<file path="src/rtl/uart_hdlc_deframer.sv">
// ---------------------------------------------------------------------------
// uart_hdlc_deframer
//
// Purpose:
//   Takes the byte stream from a UART receiver and removes HDLC-style
//   framing. 0x7E is the frame flag and 0x7D is the escape byte; the byte
//   after an escape is XORed with 0x20. The last byte of each frame is a
//   checksum: the XOR of every unescaped frame byte, checksum included,
//   must be 0x00.
//
//   Each new unescaped byte is held in a pending register. The previous
//   pending byte is emitted only when the next byte arrives, so the
//   trailing checksum byte is never emitted. Once a frame terminates, the
//   frame status says whether the bytes already emitted are valid.
//
// Ports:
//   i_Clock       system clock, rising edge
//   i_Reset       synchronous active-high reset
//   i_Rx_DV       one-cycle strobe qualifying i_Rx_Byte
//   i_Rx_Byte     received byte
//   o_Data        unescaped payload byte
//   o_Data_DV     one-cycle strobe qualifying o_Data
//   o_Sof         high with o_Data_DV on the first payload byte of a frame
//   o_Frame_Done  one-cycle strobe at frame close, abort or overflow
//   o_Frame_Ok    frame status, meaningful only while o_Frame_Done is high
//   o_Busy        high while inside a frame (DATA or ESC state)
// ---------------------------------------------------------------------------
module uart_hdlc_deframer #(
    parameter int MAX_LEN = 64
) (
    input  logic       i_Clock,
    input  logic       i_Reset,
    input  logic       i_Rx_DV,
    input  logic [7:0] i_Rx_Byte,
    output logic [7:0] o_Data,
    output logic       o_Data_DV,
    output logic       o_Sof,
    output logic       o_Frame_Done,
    output logic       o_Frame_Ok,
    output logic       o_Busy
);

    localparam int              CW      = $clog2(MAX_LEN + 1);
    localparam logic [CW-1:0]   MAX_CNT = CW'(MAX_LEN);
    localparam logic [7:0]      FLAG    = 8'h7E;
    localparam logic [7:0]      ESCB    = 8'h7D;
    localparam logic [7:0]      ESC_XOR = 8'h20;

    typedef enum logic [1:0] {
        HUNT  = 2'd0,
        START = 2'd1,
        DATA  = 2'd2,
        ESC   = 2'd3
    } state_t;

    state_t        state_q, state_d;
    logic [CW-1:0] cnt_q,   cnt_d;
    logic [7:0]    xor_q,   xor_d;
    logic [7:0]    pend_q,  pend_d;
    logic [7:0]    data_q,  data_d;
    logic          dv_q,    dv_d;
    logic          sof_q,   sof_d;
    logic          done_q,  done_d;
    logic          ok_q,    ok_d;

    logic          append_en;
    logic [7:0]    append_byte;

    // Saturating byte counter increment: holds at MAX_LEN instead of wrapping.
    function automatic logic [CW-1:0] sat_inc(input logic [CW-1:0] c);
        return (c == MAX_CNT) ? c : c + CW'(1);
    endfunction

    function automatic logic [7:0] unescape(input logic [7:0] b);
        return b ^ ESC_XOR;
    endfunction

    always_comb begin
        state_d     = state_q;
        cnt_d       = cnt_q;
        xor_d       = xor_q;
        pend_d      = pend_q;
        data_d      = data_q;
        dv_d        = 1'b0;
        sof_d       = 1'b0;
        done_d      = 1'b0;
        ok_d        = 1'b0;
        append_en   = 1'b0;
        append_byte = i_Rx_Byte;

        if (i_Rx_DV) begin
            unique case (state_q)
                HUNT: begin
                    if (i_Rx_Byte == FLAG) begin
                        state_d = START;
                        cnt_d   = '0;
                        xor_d   = '0;
                    end
                end
                START: begin
                    // Back-to-back flags are an empty frame: no status pulse.
                    if (i_Rx_Byte == FLAG) begin
                        cnt_d = '0;
                        xor_d = '0;
                    end else if (i_Rx_Byte == ESCB) begin
                        state_d = ESC;
                    end else begin
                        append_en = 1'b1;
                    end
                end
                DATA: begin
                    if (i_Rx_Byte == FLAG) begin
                        // A lone byte is only a checksum with no payload: reject.
                        done_d  = 1'b1;
                        ok_d    = (xor_q == 8'h00) && (cnt_q > CW'(1));
                        state_d = START;
                        cnt_d   = '0;
                        xor_d   = '0;
                    end else if (i_Rx_Byte == ESCB) begin
                        state_d = ESC;
                    end else begin
                        append_en = 1'b1;
                    end
                end
                ESC: begin
                    // Escape followed by flag is an abort; the flag opens the next frame.
                    if (i_Rx_Byte == FLAG) begin
                        done_d  = 1'b1;
                        state_d = START;
                        cnt_d   = '0;
                        xor_d   = '0;
                    end else begin
                        append_en   = 1'b1;
                        append_byte = unescape(i_Rx_Byte);
                    end
                end
                default: state_d = HUNT;
            endcase

            if (append_en) begin
                if (cnt_q == MAX_CNT) begin
                    // Frame too long: fail it and resynchronise on the next flag.
                    done_d  = 1'b1;
                    state_d = HUNT;
                    cnt_d   = '0;
                    xor_d   = '0;
                end else begin
                    // Release the previously held byte; the newest stays pending.
                    if (cnt_q != '0) begin
                        dv_d   = 1'b1;
                        data_d = pend_q;
                        sof_d  = (cnt_q == CW'(1));
                    end
                    pend_d  = append_byte;
                    xor_d   = xor_q ^ append_byte;
                    cnt_d   = sat_inc(cnt_q);
                    state_d = DATA;
                end
            end
        end
    end

    always_ff @(posedge i_Clock) begin
        if (i_Reset) begin
            state_q <= HUNT;
            cnt_q   <= '0;
            xor_q   <= '0;
            pend_q  <= '0;
            data_q  <= '0;
            dv_q    <= 1'b0;
            sof_q   <= 1'b0;
            done_q  <= 1'b0;
            ok_q    <= 1'b0;
        end else begin
            state_q <= state_d;
            cnt_q   <= cnt_d;
            xor_q   <= xor_d;
            pend_q  <= pend_d;
            data_q  <= data_d;
            dv_q    <= dv_d;
            sof_q   <= sof_d;
            done_q  <= done_d;
            ok_q    <= ok_d;
        end
    end

    assign o_Data       = data_q;
    assign o_Data_DV    = dv_q;
    assign o_Sof        = sof_q;
    assign o_Frame_Done = done_q;
    assign o_Frame_Ok   = ok_q;
    assign o_Busy       = (state_q == DATA) || (state_q == ESC);

endmodule
</file>
<file path="config.mk">
export PLATFORM = asap7
export DESIGN_NAME = uart_hdlc_deframer
export DESIGN_NICKNAME = d
export VERILOG_FILES = /design/src/rtl/uart_hdlc_deframer.sv
export SDC_FILE = /design/constraint.sdc
export NUM_CORES = 1
export LEC_CHECK = 0
export ABC_AREA = 1
export ABC_CLOCK_PERIOD_IN_PS = 200
export CAP_MARGIN = 10
export CORE_ASPECT_RATIO = 0.7
export CORE_MARGIN = 1.5
export CORE_UTILIZATION = 30
export CORNER = BC
export CTS_CLUSTER_SIZE = 20
export DETAILED_ROUTE_END_ITERATION = 8
export DONT_BUFFER_PORTS = 1
export REMOVE_ABC_BUFFERS = 1
export SLEW_MARGIN = 20
export SYNTH_ARGS = -nofsm -noshare
export SYNTH_HDL_FRONTEND = slang
export SYNTH_SLANG_ARGS = --single-unit
</file>
<file path="constraint.sdc">
# times in ps, capacitances in fF
create_clock -name i_Clock -period 200 [get_ports i_Clock]
set_clock_uncertainty 20 [all_clocks]
set_input_delay 10 -clock i_Clock [delete_from_list [all_inputs] [get_ports i_Clock]]
set_output_delay 10 -clock i_Clock [all_outputs]
set_load 1 [all_outputs]
</file>
==> Word-level counts from Yosys, hierarchy flattened <==
Cells that the tools add are included.
{ "op_classes": {"n_addsub": 1, "mux": 28, "bitwise": 8, "n_eq_ne": 10, "n_reduce_logical": 17, "magnitude_cmp": 1} }
{ "op_table": {"columns": ["op", "n"], "rows": [
  ["8-bit 2-to-1 mux", 5],
  ["7-bit 2-to-1 mux", 4],
  ["8-bit by 7-bit equality test with 1-bit output, second input constant", 2],
  ["2-bit 2-to-1 mux", 6],
  ["6-bit 2-to-1 mux", 2],
  ["4-bit OR reduction", 3],
  ["1-bit 2-to-1 mux", 9],
  ["8-bit logical NOT", 1],
  ["2-bit OR reduction", 4],
  ["8-bit XOR", 1],
  ["7-bit by 1-bit adder with 7-bit output, second input constant", 1],
  ["7-bit by 1-bit equality test with 1-bit output, second input constant", 1],
  ["7-bit equality test, second input constant", 1],
  ["7-bit by 1-bit greater-than comparator with 1-bit output, second input constant", 1],
  ["1-bit inverter", 7],
  ["7-bit nonzero test", 1],
  ["3-bit by 1-bit != test with 1-bit output, second input constant", 2],
  ["2-bit case mux with 3 select lines", 1],
  ["3-bit AND reduction", 2],
  ["5-bit OR reduction", 1],
  ["2-bit equality test, second input constant", 2],
  ["4-bit AND reduction", 1],
  ["3-bit != test, second input constant", 1],
  ["2-bit by 1-bit equality test with 1-bit output, second input constant", 1],
  ["other kinds (5)", 5]
]} }
{ "word_totals": {"output_inout_bits": 13, "regBits": 37, "input_bits": 11, "elab_cells": 74} }

==> Depth between registers and ports, before layout <==
Gate-level depths: netlist of the first run.
{ "logic_depth": {"word_depth": 7, "mapped_depth": 10, "mapped_depth_nobuf": 9} }

==> Worst setup path before layout of the first run <==
No wires, ideal clock.
{ "synth_timing": {"path_kind": "register to register", "start": "register state_q[1]", "end": "register pend_q[1]", "setup_slack_ps": -36.2, "path_stages_with_launch": 10, "n_path_buf": 1, "setup_time_ps": 15.2, "arrival_time_ps": 201.0, "period_less_slack_ps": 236.2, "required_ps": 164.8, "cell_sequence": "DFFHQNx1 NOR2x1 NOR2x1 NAND3x2 NAND2x2 NOR2x2 NAND2x2 BUFx6f OAI21x1 AOI21x1"} }
{ "synth_via": {"elab_chain_len": 5, "word_cells_on_any_way": 9, "classes_between": "eq/ne (3); mux (4); reduce/logical (2)"} }
{ "synth_rtl": {"columns": ["element", "line_no", "rtl"], "rows": [
  ["start, declared", "56", "state_t state_q, state_d;"],
  ["start signal, assigned", "175", "state_q <= state_d;"],
  ["2-bit equality test or 2-bit by 1-bit equality test with 1-bit output (tied branches)", "92", "unique case (state_q)"],
  ["2-bit OR reduction (no line)", null, null],
  ["1-bit case mux with 2 select lines", "92", null],
  ["1-bit 2-to-1 mux", "91", "if (i_Rx_DV) begin"],
  ["3-bit AND reduction (no line)", null, null],
  ["end signal, assigned", "178", "pend_q <= pend_d;"],
  ["end, declared", "59", "logic [7:0] pend_q, pend_d;"]
]} }
Several ways; a longest one is shown, not always the timed one. The select of a mux whose other input is x is not followed.
A chain may end at the register's enable or synchronous reset.

==> Worst setup path after layout of the first run <==
{ "layout_timing": {"start": "register state_q[0]", "end": "register sof_q (netlist: o_Sof)"} }
{ "layout_via": {"elab_chain_len": 6, "word_cells_on_any_way": 8, "classes_between": "eq/ne (3); mux (2); bitwise (1); reduce/logical (2)"} }
{ "layout_rtl": {"columns": ["element", "line_no", "rtl"], "rows": [
  ["2-bit equality test or 2-bit by 1-bit equality test with 1-bit output (tied branches)", "92", null],
  ["2-bit OR reduction (no line)", null, null],
  ["1-bit case mux with 2 select lines (*)", "92", null],
  ["1-bit 2-to-1 mux (*)", "91", null],
  ["1-bit inverter (no line) (*)", null, null],
  ["5-bit OR reduction (no line) (*)", null, null],
  ["end signal, assigned", "171", "sof_q <= 1'b0;"],
  ["end signal, assigned", "181", "sof_q <= sof_d;"],
  ["end, declared", "62", "logic sof_q, sof_d;"]
]} }
Mark *: on every way between the ends. The rest lies on a longest branch, timed or not. The select of a mux whose other input is x is not followed.

==> summary.md, run 1 <==
| Metric | Value |
|---|---|
| Outcome | finished with violations |
| Failing checks | hold timing, setup timing |
| Hold Startpoint | i_Reset |
| Skew-Pair Late Insertion Delay | 41 ps |
| Internal power summed over all cells | 0.000435 W |
| Seq pwr share | 50.3% |
| Global-route wire length before repair | 1030 um |
| Yosys top cell by area | DFFHQNx1_ASAP7_75t_R |
| Worst-Margin Slew | 52.0 ps |
| Initial cell density of the core | 30.7% |
| Leading post-synthesis cells by cell area | DFFHQNx1_ASAP7_75t_R (35%), AOI21x1_ASAP7_75t_R (12%), NAND3x1_ASAP7_75t_R (9.3%) |
| Critical-path maximum fanout | 6 |
| Relative area change from synthesis to final layout | 27.3% |
| Most frequent standard cell in the layout excluding fill and tap cells | BUFx2_ASAP7_75t_R |
| Crit-path max cell delay | 44 ps |
| Num CTS Buffers | 5 |
| Synthesis-stage register bit count | 37 |
| Warning count from the yosys run | 1 |
| Area of the die | 175 um^2 |
| Clk pwr share | 41.5% |
| Path type of the worst min-delay path | in -> reg |
| Clock transition time at the flip-flop clock pins of the worst setup and hold paths | 17 ps |
| Leakage component of the power | 27.4 nW |
| Power, Total | 0.000553 W |
| Router iterations before antenna repair | 4 |
| Register-to-register setup slack | -9 ps |
| Leading cell types in the layout, fill and taps excluded | BUFx2_ASAP7_75t_R (38), DFFHQNx1_ASAP7_75t_R (37), INVx1_ASAP7_75t_R (33) |
| Data arrival at the endpoint of the critical path | 221 ps |
| Worst setup EP type | flip-flop |
| Number of instances in the synthesized netlist | 239 |
| RePlAce Congestion | 0.503 |
| Cell variety after synth | 26 |
| Final worst path period share | 104% |
| Post-placement setup slack | -18.2 ps |
| H-Tree Depth | 2 |
| Clock period minus final worst setup slack | 209 ps |
| Dominant synthesized flop cell | DFFHQNx1_ASAP7_75t_R |
| CTS tree | built |
| RSZ-0062 raised after global routing | yes |
| Sequential element share of the synthesized area | 34.6% |
| Register Area | 10.8 um^2 |
| Estimated wirelength of the detail-placed design | 471 um |
| Total area of multi-input combinational cells | 17.8 um^2 |
| WS Path Type | reg -> reg |
| Hold endpoint | xor_q[1]$_SDFFE_PP0P_ |
| Sw Pwr | 0.000118 W |
| Hold Path Depth | 1 |
| R2R cell count | 8 |
| Sink count of the clock tree | 37 |
| Reported max-cap violation count | 0 |
| Remaining global-route overflow | 0 |
| Boundary Pins | 24 |
| Proportion of synthesized flip-flops having asynchronous set or reset | 0% |
| Top cell family by delay on the critical path | simple AND/OR/NAND/NOR gates |
| Slew HR | 83.7% |
| Slowest cell on the critical path | DFFHQNx1_ASAP7_75t_R |
| Achievable Freq | 4790 MHz |
| Switching part of the total power | 21.4% |
| Power per cell area | 13900 nW/um^2 |
| Series of cell instances along the critical path | NOR2x1 -> NOR2x1 -> NAND3x2 -> BUFx3 -> NAND3x1 -> NOR2x1 -> BUFx6f -> AND4x1 |
| Number of antenna repair diodes | 0 |
| Overall routed net length | 637 um |
| Number of filler cells placed in the layout | 521 |
| Fin worst setup slack | -8.77 ps |
| Largest net degree at the start of global routing | 27 |
| Top-area cell type share of the netlist area | 34.6% |
| Non-Filler Cell Area, Final | 39.7 um^2 |
| Vias in the first global route | 2064 |
| Destination of the worst register-to-register timing path | o_Sof$_SDFF_PP0_ |
| Post-Syn Area | 31.2 um^2 |
| Sum of buffers and inverters on the critical path | 2 |
| Count of vias placed by the detailed router | 2193 |
| Post-DR vias/cell | 5.83 |
| Core region area | 102 um^2 |
| Count of antenna-violating nets left after detailed routing | 0 |
| R2R Path Start | state_q[0]$_SDFFE_PP0P_ |
| Final hold slack | -56.7 ps |
| Overall die width | 15.2 um |
| Fin. max-slew vios | 0 |
| Number of hold violations in the final report | 25 |
| # DRC | 0 |
| Die Y-Extent | 11.5 um |
| Post-DP Area | 34.9 um^2 |
| Global-route usage over all layers | 4.66% |
| Post-Synthesis Mean Instance Area | 0.130 um^2 |
| Number of nets in the final layout | 324 |
| Count of input and output buffers | 0 |
| Clock root buffer master | BUFx4_ASAP7_75t_R |
| Site Rows | 31 |
| Combinational cell fraction of total power | 8.2% |
| Final setup violation count | 26 |
| Routed len/inst | 1.69 um |
| WP data required | 212 ps |
| Worst path most repeated cell | NOR2x1_ASAP7_75t_R |
| Fraction of layout cells with a size suffix above 1 | 37.9% |
| CTS Buffer Depth | 2 |
| Count of routing violations after the opening detailed-route iteration | 30 |
| CP Launch Type | flip-flop |
| IR Drop Worst-Case VDD | 3.40 mV |
==> worst register-to-register path: stages (launching register included) <==
cell	delay, ps
DFFHQNx1_ASAP7_75t_R	44
NOR2x1_ASAP7_75t_R	14
NOR2x1_ASAP7_75t_R	15
NAND3x2_ASAP7_75t_R	18
BUFx3_ASAP7_75t_R	18
NAND3x1_ASAP7_75t_R	10
NOR2x1_ASAP7_75t_R	16
BUFx6f_ASAP7_75t_R	18
AND4x1_ASAP7_75t_R	27
==> layout make-up <==
| type | count | share of cell area [%] |
|---|---|---|
| well taps | 62 | 4.55 |
| flip-flops and latches | 37 | 27.2 |
| clock buffers | 8 | 2.64 |
| multi-input cells | 157 | 45.0 |
| inverters | 36 | 4.11 |
| repair buffers | 76 | 16.6 |
==> flip-flops by register name, indices dropped and copies added, names as in the netlist <==
| name | cells |
|---|---|
| o_Sof | 1 |
| o_Data_DV | 1 |
| xor_q | 8 |
| o_Frame_Ok | 1 |
| pend_q | 8 |
| cnt_q | 7 |
| o_Frame_Done | 1 |
| o_Data | 8 |
| state_q | 2 |
==> repair_timing <==
| item | CTS | global route |
|---|---|---|
| setup endpoints to repair | 18 | 31 |
| pin swaps | 6 | 7 |
| hold endpoints to repair | 37 | 26 |
| resized for setup | 3 | 1 |
| cloned | 1 | 0 |
| setup buffers | 3 | 6 |
| hold buffers | 32 | 5 |
==> how the worst max path moves through the flow <==
stage / slack, ps / depth (start not counted) / endpoint / from
3_3_place_gp: -14 / 8 / xor_q[2]$_SDFFE_PP0P_ / state_q[0]$_SDFFE_PP0P_
3_5_place_dp: -18 / 8 / xor_q[3]$_SDFFE_PP0P_ / state_q[1]$_SDFFE_PP0P_
6_report: -9 / 8 / o_Sof$_SDFF_PP0_ / state_q[0]$_SDFFE_PP0P_
2_1_floorplan: -86 / 8 / cnt_q[3]$_SDFFE_PP0P_ / state_q[1]$_SDFFE_PP0P_
5_1_grt: -15 / 8 / o_Sof$_SDFF_PP0_ / state_q[0]$_SDFFE_PP0P_
4_1_cts: -7 / 8 / cnt_q[5]$_SDFFE_PP0P_ / state_q[1]$_SDFFE_PP0P_
==> cells by family after synthesis <==
| group | share of synthesized area, % |
|---|---|
| AOI/OAI and AO/OA | 22.2 |
| and+or+nand+nor | 30.4 |
| xor gates and xnor gates | 4.63 |
| buffers and inverters | 8.18 |
| DFF | 34.6 |
==> synth_stat cells (4+ instances only) <==
library cell / instances
AND2x2_ASAP7_75t_R: 4
AND3x1_ASAP7_75t_R: 5
AND4x1_ASAP7_75t_R: 4
AO21x1_ASAP7_75t_R: 9
AOI21x1_ASAP7_75t_R: 31
DFFHQNx1_ASAP7_75t_R: 37
INVx1_ASAP7_75t_R: 33
NAND2x1_ASAP7_75t_R: 15
NAND3x1_ASAP7_75t_R: 18
NOR2x1_ASAP7_75t_R: 24
OA21x2_ASAP7_75t_R: 4
OAI21x1_ASAP7_75t_R: 17
OR2x2_ASAP7_75t_R: 8
XNOR2x2_ASAP7_75t_R: 8
==> per-stage QoR <==
stage / util (%) / cells / TNS, ps / hold slack (ps)
after floorplan: - / 230 / -1842 / -15.3
after global placement: 34.3 / 321 / -129 / -12.2
after detailed placement: 34.3 / 321 / -183 / -11.9
after CTS: 38.1 / 365 / -112 / -58.7
after global routing: 39.0 / 376 / -345 / -58.6
final: 39.0 / 376 / -121 / -56.7
==> per-layer routing <==
metal / up-vias / wire (um) / global-route usage (%)
M7: - / 0 / 0
M6: 0 / 0 / 0
M5: 0 / 15 / 0.958
M4: 19 / 47 / 2.01
M3: 68 / 266 / 7.85
M2: 1189 / 307 / 12.0
M1: 917 / - / -
==> power groups by stage <==
stage	Clock (W)	Sequential (W)	Combinational [W]
3_3_place_gp	0	0.000289	0.0000259
6_report	0.000230	0.000278	0.0000451
3_5_place_dp	0	0.000289	0.0000260
4_1_cts	0.000234	0.000278	0.0000424
5_1_grt	0.000241	0.000278	0.0000471
2_1_floorplan	0	0.000289	0.0000223
Power figures use the tool's default switching activity.
==> run 2, diff against run 1 <==
ABC_CLOCK_PERIOD_IN_PS = 230   (was 200)
clock period = 230 ps   (was 200 ps; I/O delays follow)
==> run 2 against run 1 <==
  * Sequential cell count did not move
  * Sequential share of layout area rose by 0.21 points
  * Total power fell by 8.9%
  * Via count rose by 2.3%
  * Critical path depth fell by 1
  * Final cell count rose by 0.27%
  * Worst setup slack improved by 15 ps
  * The run now ends clean
  * Utilization fell by 0.30 points
  * Register-to-register slack improved by 15 ps
  * Fmax fell by 6.8%
==> summary.md, run 2 (synthesis results as in run 1) <==
| Metric | Value |
|---|---|
| Router iterations before antenna repair | 5 |
| Outcome | complete, no violations |
| Internal power summed over all cells | 0.000381 W |
| Final hold slack | 1.44 ps |
| Final worst path period share | 97.4% |
| Clock period minus final worst setup slack | 224 ps |
| Clock transition time at the flip-flop clock pins of the worst setup and hold paths | 20 ps |
| CTS tree | built |
| Area of the die | 175 um^2 |
| H-Tree Depth | 2 |
| Number of nets in the final layout | 325 |
| Number of antenna repair diodes | 0 |
| Fin. max-slew vios | 0 |
| Site Rows | 31 |
| WP data required | 246 ps |
| IR Drop Worst-Case VDD | 3.66 mV |
| Post-Route Setup TNS | 0 ps |
| Vias in the first global route | 2088 |
| Overall die width | 15.2 um |
| CP Launch Type | flip-flop |
| Seq pwr share | 47.9% |
| Leading cell types in the layout, fill and taps excluded | BUFx2_ASAP7_75t_R (57), DFFHQNx1_ASAP7_75t_R (37), INVx1_ASAP7_75t_R (33) |
| Global-route usage over all layers | 4.53% |
| Fraction of layout cells with a size suffix above 1 | 38.1% |
| Count of antenna-violating nets left after detailed routing | 0 |
| Leakage component of the power | 25.8 nW |
| Routed len/inst | 1.67 um |
| Slew HR | 61.2% |
| Overall routed net length | 629 um |
| Final Util | 38.7% |
| Power per cell area | 12800 nW/um^2 |
| Post-placement setup slack | 7.00 ps |
| CTS Buffer Depth | 2 |
| Number of hold violations in the final report | 0 |
| Number of filler cells placed in the layout | 531 |
| Boundary Pins | 24 |
| Switching part of the total power | 24.4% |
| Data arrival at the endpoint of the critical path | 240 ps |
| Initial cell density of the core | 30.7% |
| Fin worst setup slack | 5.91 ps |
| Sink count of the clock tree | 37 |
| # DRC | 0 |
| Post-DR vias/cell | 5.95 |
| Critical-path maximum fanout | 8 |
| RePlAce Congestion | 0.498 |
| Count of vias placed by the detailed router | 2244 |
| Most frequent standard cell in the layout excluding fill and tap cells | BUFx2_ASAP7_75t_R |
| Skew-Pair Late Insertion Delay | 43 ps |
| Sw Pwr | 0.000123 W |
| Count of routing violations after the opening detailed-route iteration | 38 |
| Worst setup EP type | flip-flop |
| Core region area | 102 um^2 |
| Die Y-Extent | 11.5 um |
| Achievable Freq | 4460 MHz |
| Combinational cell fraction of total power | 9.8% |
| Worst-Margin Slew | 124 ps |
| RSZ-0062 raised after global routing | yes |
| Largest net degree at the start of global routing | 27 |
| Clk pwr share | 42.3% |
| Relative area change from synthesis to final layout | 26.3% |
| Global-route wire length before repair | 1000 um |
| Reported max-cap violation count | 0 |
| Count of input and output buffers | 0 |
| Final setup violation count | 0 |
| Non-Filler Cell Area, Final | 39.4 um^2 |
| Post-DP Area | 33.5 um^2 |
| Num CTS Buffers | 5 |
| Remaining global-route overflow | 0 |
| Estimated wirelength of the detail-placed design | 450 um |
| WS Path Type | reg -> reg |
| Clock root buffer master | BUFx4_ASAP7_75t_R |
| Path type of the worst min-delay path | in -> reg |
-- run 2: cell count changes in the layout (fill, tap and decap cells not counted), sizes merged --
cell | before | now
BUF | 84 | 83
INV | 36 | 38
-- run 2: repair_timing --
item                       4_1_cts  5_1_grt
setup endpoints to repair        0       11
resized for setup                0        4
hold buffers                    55        1
hold endpoints to repair        37        1
setup buffers                    0        6
-- run 2: final timing paths --
kind                                        startpoint                endpoint  slack [ps]  cells after the start
worst max-delay path             cnt_q[1]$_SDFFE_PP0P_  o_Data[5]$_SDFFE_PP0P_           6                      7
worst min-delay path                      i_Rx_Byte[7]  pend_q[7]$_SDFFE_PP0P_           1                      6
worst max register to register   cnt_q[1]$_SDFFE_PP0P_  o_Data[5]$_SDFFE_PP0P_           6                      7
worst min register to register  pend_q[4]$_SDFFE_PP0P_  pend_q[4]$_SDFFE_PP0P_          16                      1
-- run 2: power by group through the flow --
stage / sequential, W / combinational [W] / clock (W)
floorplan: 0.000251 / 0.0000194 / 0
global placement: 0.000251 / 0.0000217 / 0
detailed placement: 0.000251 / 0.0000218 / 0
CTS: 0.000242 / 0.0000489 / 0.000216
global route: 0.000241 / 0.0000517 / 0.000223
finish: 0.000242 / 0.0000493 / 0.000213
-- run 2: area by class of cell --
class / count / area [um^2] / area share [%]
well taps: 62 / 1.81 / 4.59
repair buffers: 77 / 6.20 / 15.7
inverters: 36 / 1.63 / 4.15
clock buffers: 6 / 0.948 / 2.41
clock inverters: 2 / 0.175 / 0.444
multi-input cells: 157 / 17.8 / 45.3
flip-flops and latches: 37 / 10.8 / 27.4
-- run 2: metrics by stage --
step | std cells | power, W
5_1_grt | 377 | 0.000516
3_3_place_gp | 306 | 0.000273
2_1_floorplan | 230 | 0.000271
6_report | 377 | 0.000504
3_5_place_dp | 306 | 0.000273
4_1_cts | 369 | 0.000506
-- run 2: critical path, stage by stage (launching register included) --
cell and delay (ps):
DFFHQNx1_ASAP7_75t_R 46, AND3x1_ASAP7_75t_R 25, AND4x1_ASAP7_75t_R 31, NAND2x1_ASAP7_75t_R 24, INVx2_ASAP7_75t_R 30, OAI21x1_ASAP7_75t_R 11, AOI21x1_ASAP7_75t_R 9, BUFx2_ASAP7_75t_R 17
-- run 2: layer usage --
metal	track usage (%)	up-vias	wire (um)
M7	0	-	0
M3	7.94	86	270
M6	0	0	0
M1	-	919	-
M4	1.79	20	49
M2	11.2	1219	294
M5	1.26	0	15
==> run 3, diff against run 2 <==
CTS_BUF_LIST = BUFx4_ASAP7_75t_R BUFx8_ASAP7_75t_R   (was unset)
==> run 3 against run 2 <==
  * Sequential power about the same
  * Global-route usage about the same
  * Die area unchanged
  * Wire length unchanged
  * First-iteration DRC count down 11%
  * Critical path depth up 3
  * Utilization down 0.34 points
  * Non-clock buffer count unchanged
  * Count of clock-buffer cells in the layout down 1
  * Sequential cell count unchanged
  * Final cell count unchanged
  * Critical endpoint unchanged
==> summary.md, run 3 (synthesis results as in run 1) <==
| Metric | Value |
|---|---|
| Outcome | complete, no violations |
| Largest net degree at the start of global routing | 27 |
| Worst setup EP type | flip-flop |
| Data arrival at the endpoint of the critical path | 240 ps |
| Worst-Margin Slew | 124 ps |
| Post-placement setup slack | 7.00 ps |
| Fraction of layout cells with a size suffix above 1 | 38.1% |
| Initial cell density of the core | 30.7% |
| Clock period minus final worst setup slack | 224 ps |
| Register-to-register setup slack | 6 ps |
| RePlAce Congestion | 0.498 |
| Count of input and output buffers | 0 |
| Count of vias placed by the detailed router | 2235 |
| H-Tree Depth | 2 |
| Global-route wire length before repair | 1000 um |
| Sink count of the clock tree | 37 |
| Global-route usage over all layers | 4.54% |
| Most frequent standard cell in the layout excluding fill and tap cells | BUFx2_ASAP7_75t_R |
| Count of routing violations after the opening detailed-route iteration | 34 |
| Vias in the first global route | 2089 |
| Area of the die | 175 um^2 |
| Post-DR vias/cell | 5.93 |
| Leading cell types in the layout, fill and taps excluded | BUFx2_ASAP7_75t_R (57), DFFHQNx1_ASAP7_75t_R (37), INVx1_ASAP7_75t_R (33) |
| Overall die width | 15.2 um |
| Final worst path period share | 97.4% |
| Relative area change from synthesis to final layout | 25.2% |
| Routed len/inst | 1.67 um |
| Site Rows | 31 |
| CTS Buffer Depth | 2 |
| Router iterations before antenna repair | 5 |
| Boundary Pins | 24 |
| Critical-path maximum fanout | 7 |
| Die Y-Extent | 11.5 um |
| Estimated wirelength of the detail-placed design | 450 um |
| Number of hold violations in the final report | 0 |
| Fin worst setup slack | 5.99 ps |
| WP data required | 246 ps |
| Clock transition time at the flip-flop clock pins of the worst setup and hold paths | 19 ps |
| Overall routed net length | 629 um |
| RSZ-0062 raised after global routing | yes |
| Fin. max-slew vios | 0 |
| Power per cell area | 11500 nW/um^2 |
| Path type of the worst min-delay path | in -> reg |
| Number of antenna repair diodes | 0 |
| Core region area | 102 um^2 |
| Leakage component of the power | 25.4 nW |
| Slew HR | 61.2% |
| Remaining global-route overflow | 0 |
| Post-Route Setup TNS | 0 ps |
| Number of filler cells placed in the layout | 535 |
| Final setup violation count | 0 |
| Clock root buffer master | BUFx4_ASAP7_75t_R |
| Num CTS Buffers | 5 |
| IR Drop Worst-Case VDD | 2.92 mV |
| Count of antenna-violating nets left after detailed routing | 0 |
| CTS tree | built |
| Reported max-cap violation count | 0 |
| # DRC | 0 |
| Number of nets in the final layout | 325 |
| WS Path Type | reg -> reg |
| Achievable Freq | 4460 MHz |
| Skew-Pair Late Insertion Delay | 43 ps |
| CP Launch Type | flip-flop |
## run 3: cell types whose count changed in the layout (fill, tap and decap cells not counted)
cell,change
INVx4_ASAP7_75t_R,+1
BUFx24_ASAP7_75t_R,-1
## run 3: worst paths after layout
check,endpoint,cells past startpoint,start
worst max register to register,o_Data[5]$_SDFFE_PP0P_,10,state_q[0]$_SDFFE_PP0P_
worst min register to register,pend_q[4]$_SDFFE_PP0P_,1,pend_q[4]$_SDFFE_PP0P_
worst min-delay path,pend_q[7]$_SDFFE_PP0P_,6,i_Rx_Byte[7]
worst max-delay path,o_Data[5]$_SDFFE_PP0P_,10,state_q[0]$_SDFFE_PP0P_
## run 3: power by group
group	switching, W	internal (W)	total [W]	leakage, nW
logic	0.0000254	0.0000239	0.0000493	18.7
registers	0.000000172	0.000241	0.000242	6.11
clock network	0.0000975	0.0000609	0.000158	0.576
## run 3: cell type report
cell class                 count  area [um^2]  area share [%]
clock buffer                   5        0.510            1.31
clock inverter                 3        0.262           0.672
inverter                      36         1.63            4.18
multi-input combinational    157         17.8            45.7
sequential                    37         10.8            27.6
tap                           62         1.81            4.63
timing repair buffer          77         6.20            15.9
## run 3: stage by stage
step / cells / power [W] / hold slack (ps) / util (%) / cell area [um^2]
3_5_place_dp: 306 / 0.000273 / -10.6 / 32.9 / 33.5
2_1_floorplan: 230 / 0.000271 / -13.8 / - / 30.3
5_1_grt: 377 / 0.000462 / 1.44 / 38.4 / 39.0
6_report: 377 / 0.000449 / 1.44 / 38.4 / 39.0
3_3_place_gp: 306 / 0.000273 / -10.4 / 32.9 / 33.5
4_1_cts: 369 / 0.000451 / 0.252 / 37.6 / 38.3
## run 3: metal layers
| metal | vias to the layer above | GRT usage, % | wire length [um] |
|---|---|---|---|
| M1 | 919 | - | - |
| M2 | 1208 | 11.2 | 298 |
| M3 | 86 | 7.92 | 267 |
| M4 | 22 | 1.79 | 46 |
| M5 | 0 | 1.26 | 16 |
| M6 | 0 | 0 | 0 |
| M7 | - | 0 | 0 |
## run 3: what timing repair did
action / in CTS / in global routing
hold endpoints to repair: 37 / 1
gates resized for setup: 0 / 4
hold buffers: 55 / 1
setup buffers: 0 / 6
endpoints found under the setup margin: 0 / 11
## run 3: worst max-delay path, cell delays in order (launching register included)
cell and delay [ps]:
DFFHQNx1_ASAP7_75t_R 45, NOR2x1_ASAP7_75t_R 15, NOR2x1_ASAP7_75t_R 16, NAND3x2_ASAP7_75t_R 15
NAND2x2_ASAP7_75t_R 19, NOR2x2_ASAP7_75t_R 12, NAND2x2_ASAP7_75t_R 17, BUFx6f_ASAP7_75t_R 19
OAI21x1_ASAP7_75t_R 9, AOI21x1_ASAP7_75t_R 9, BUFx2_ASAP7_75t_R 17
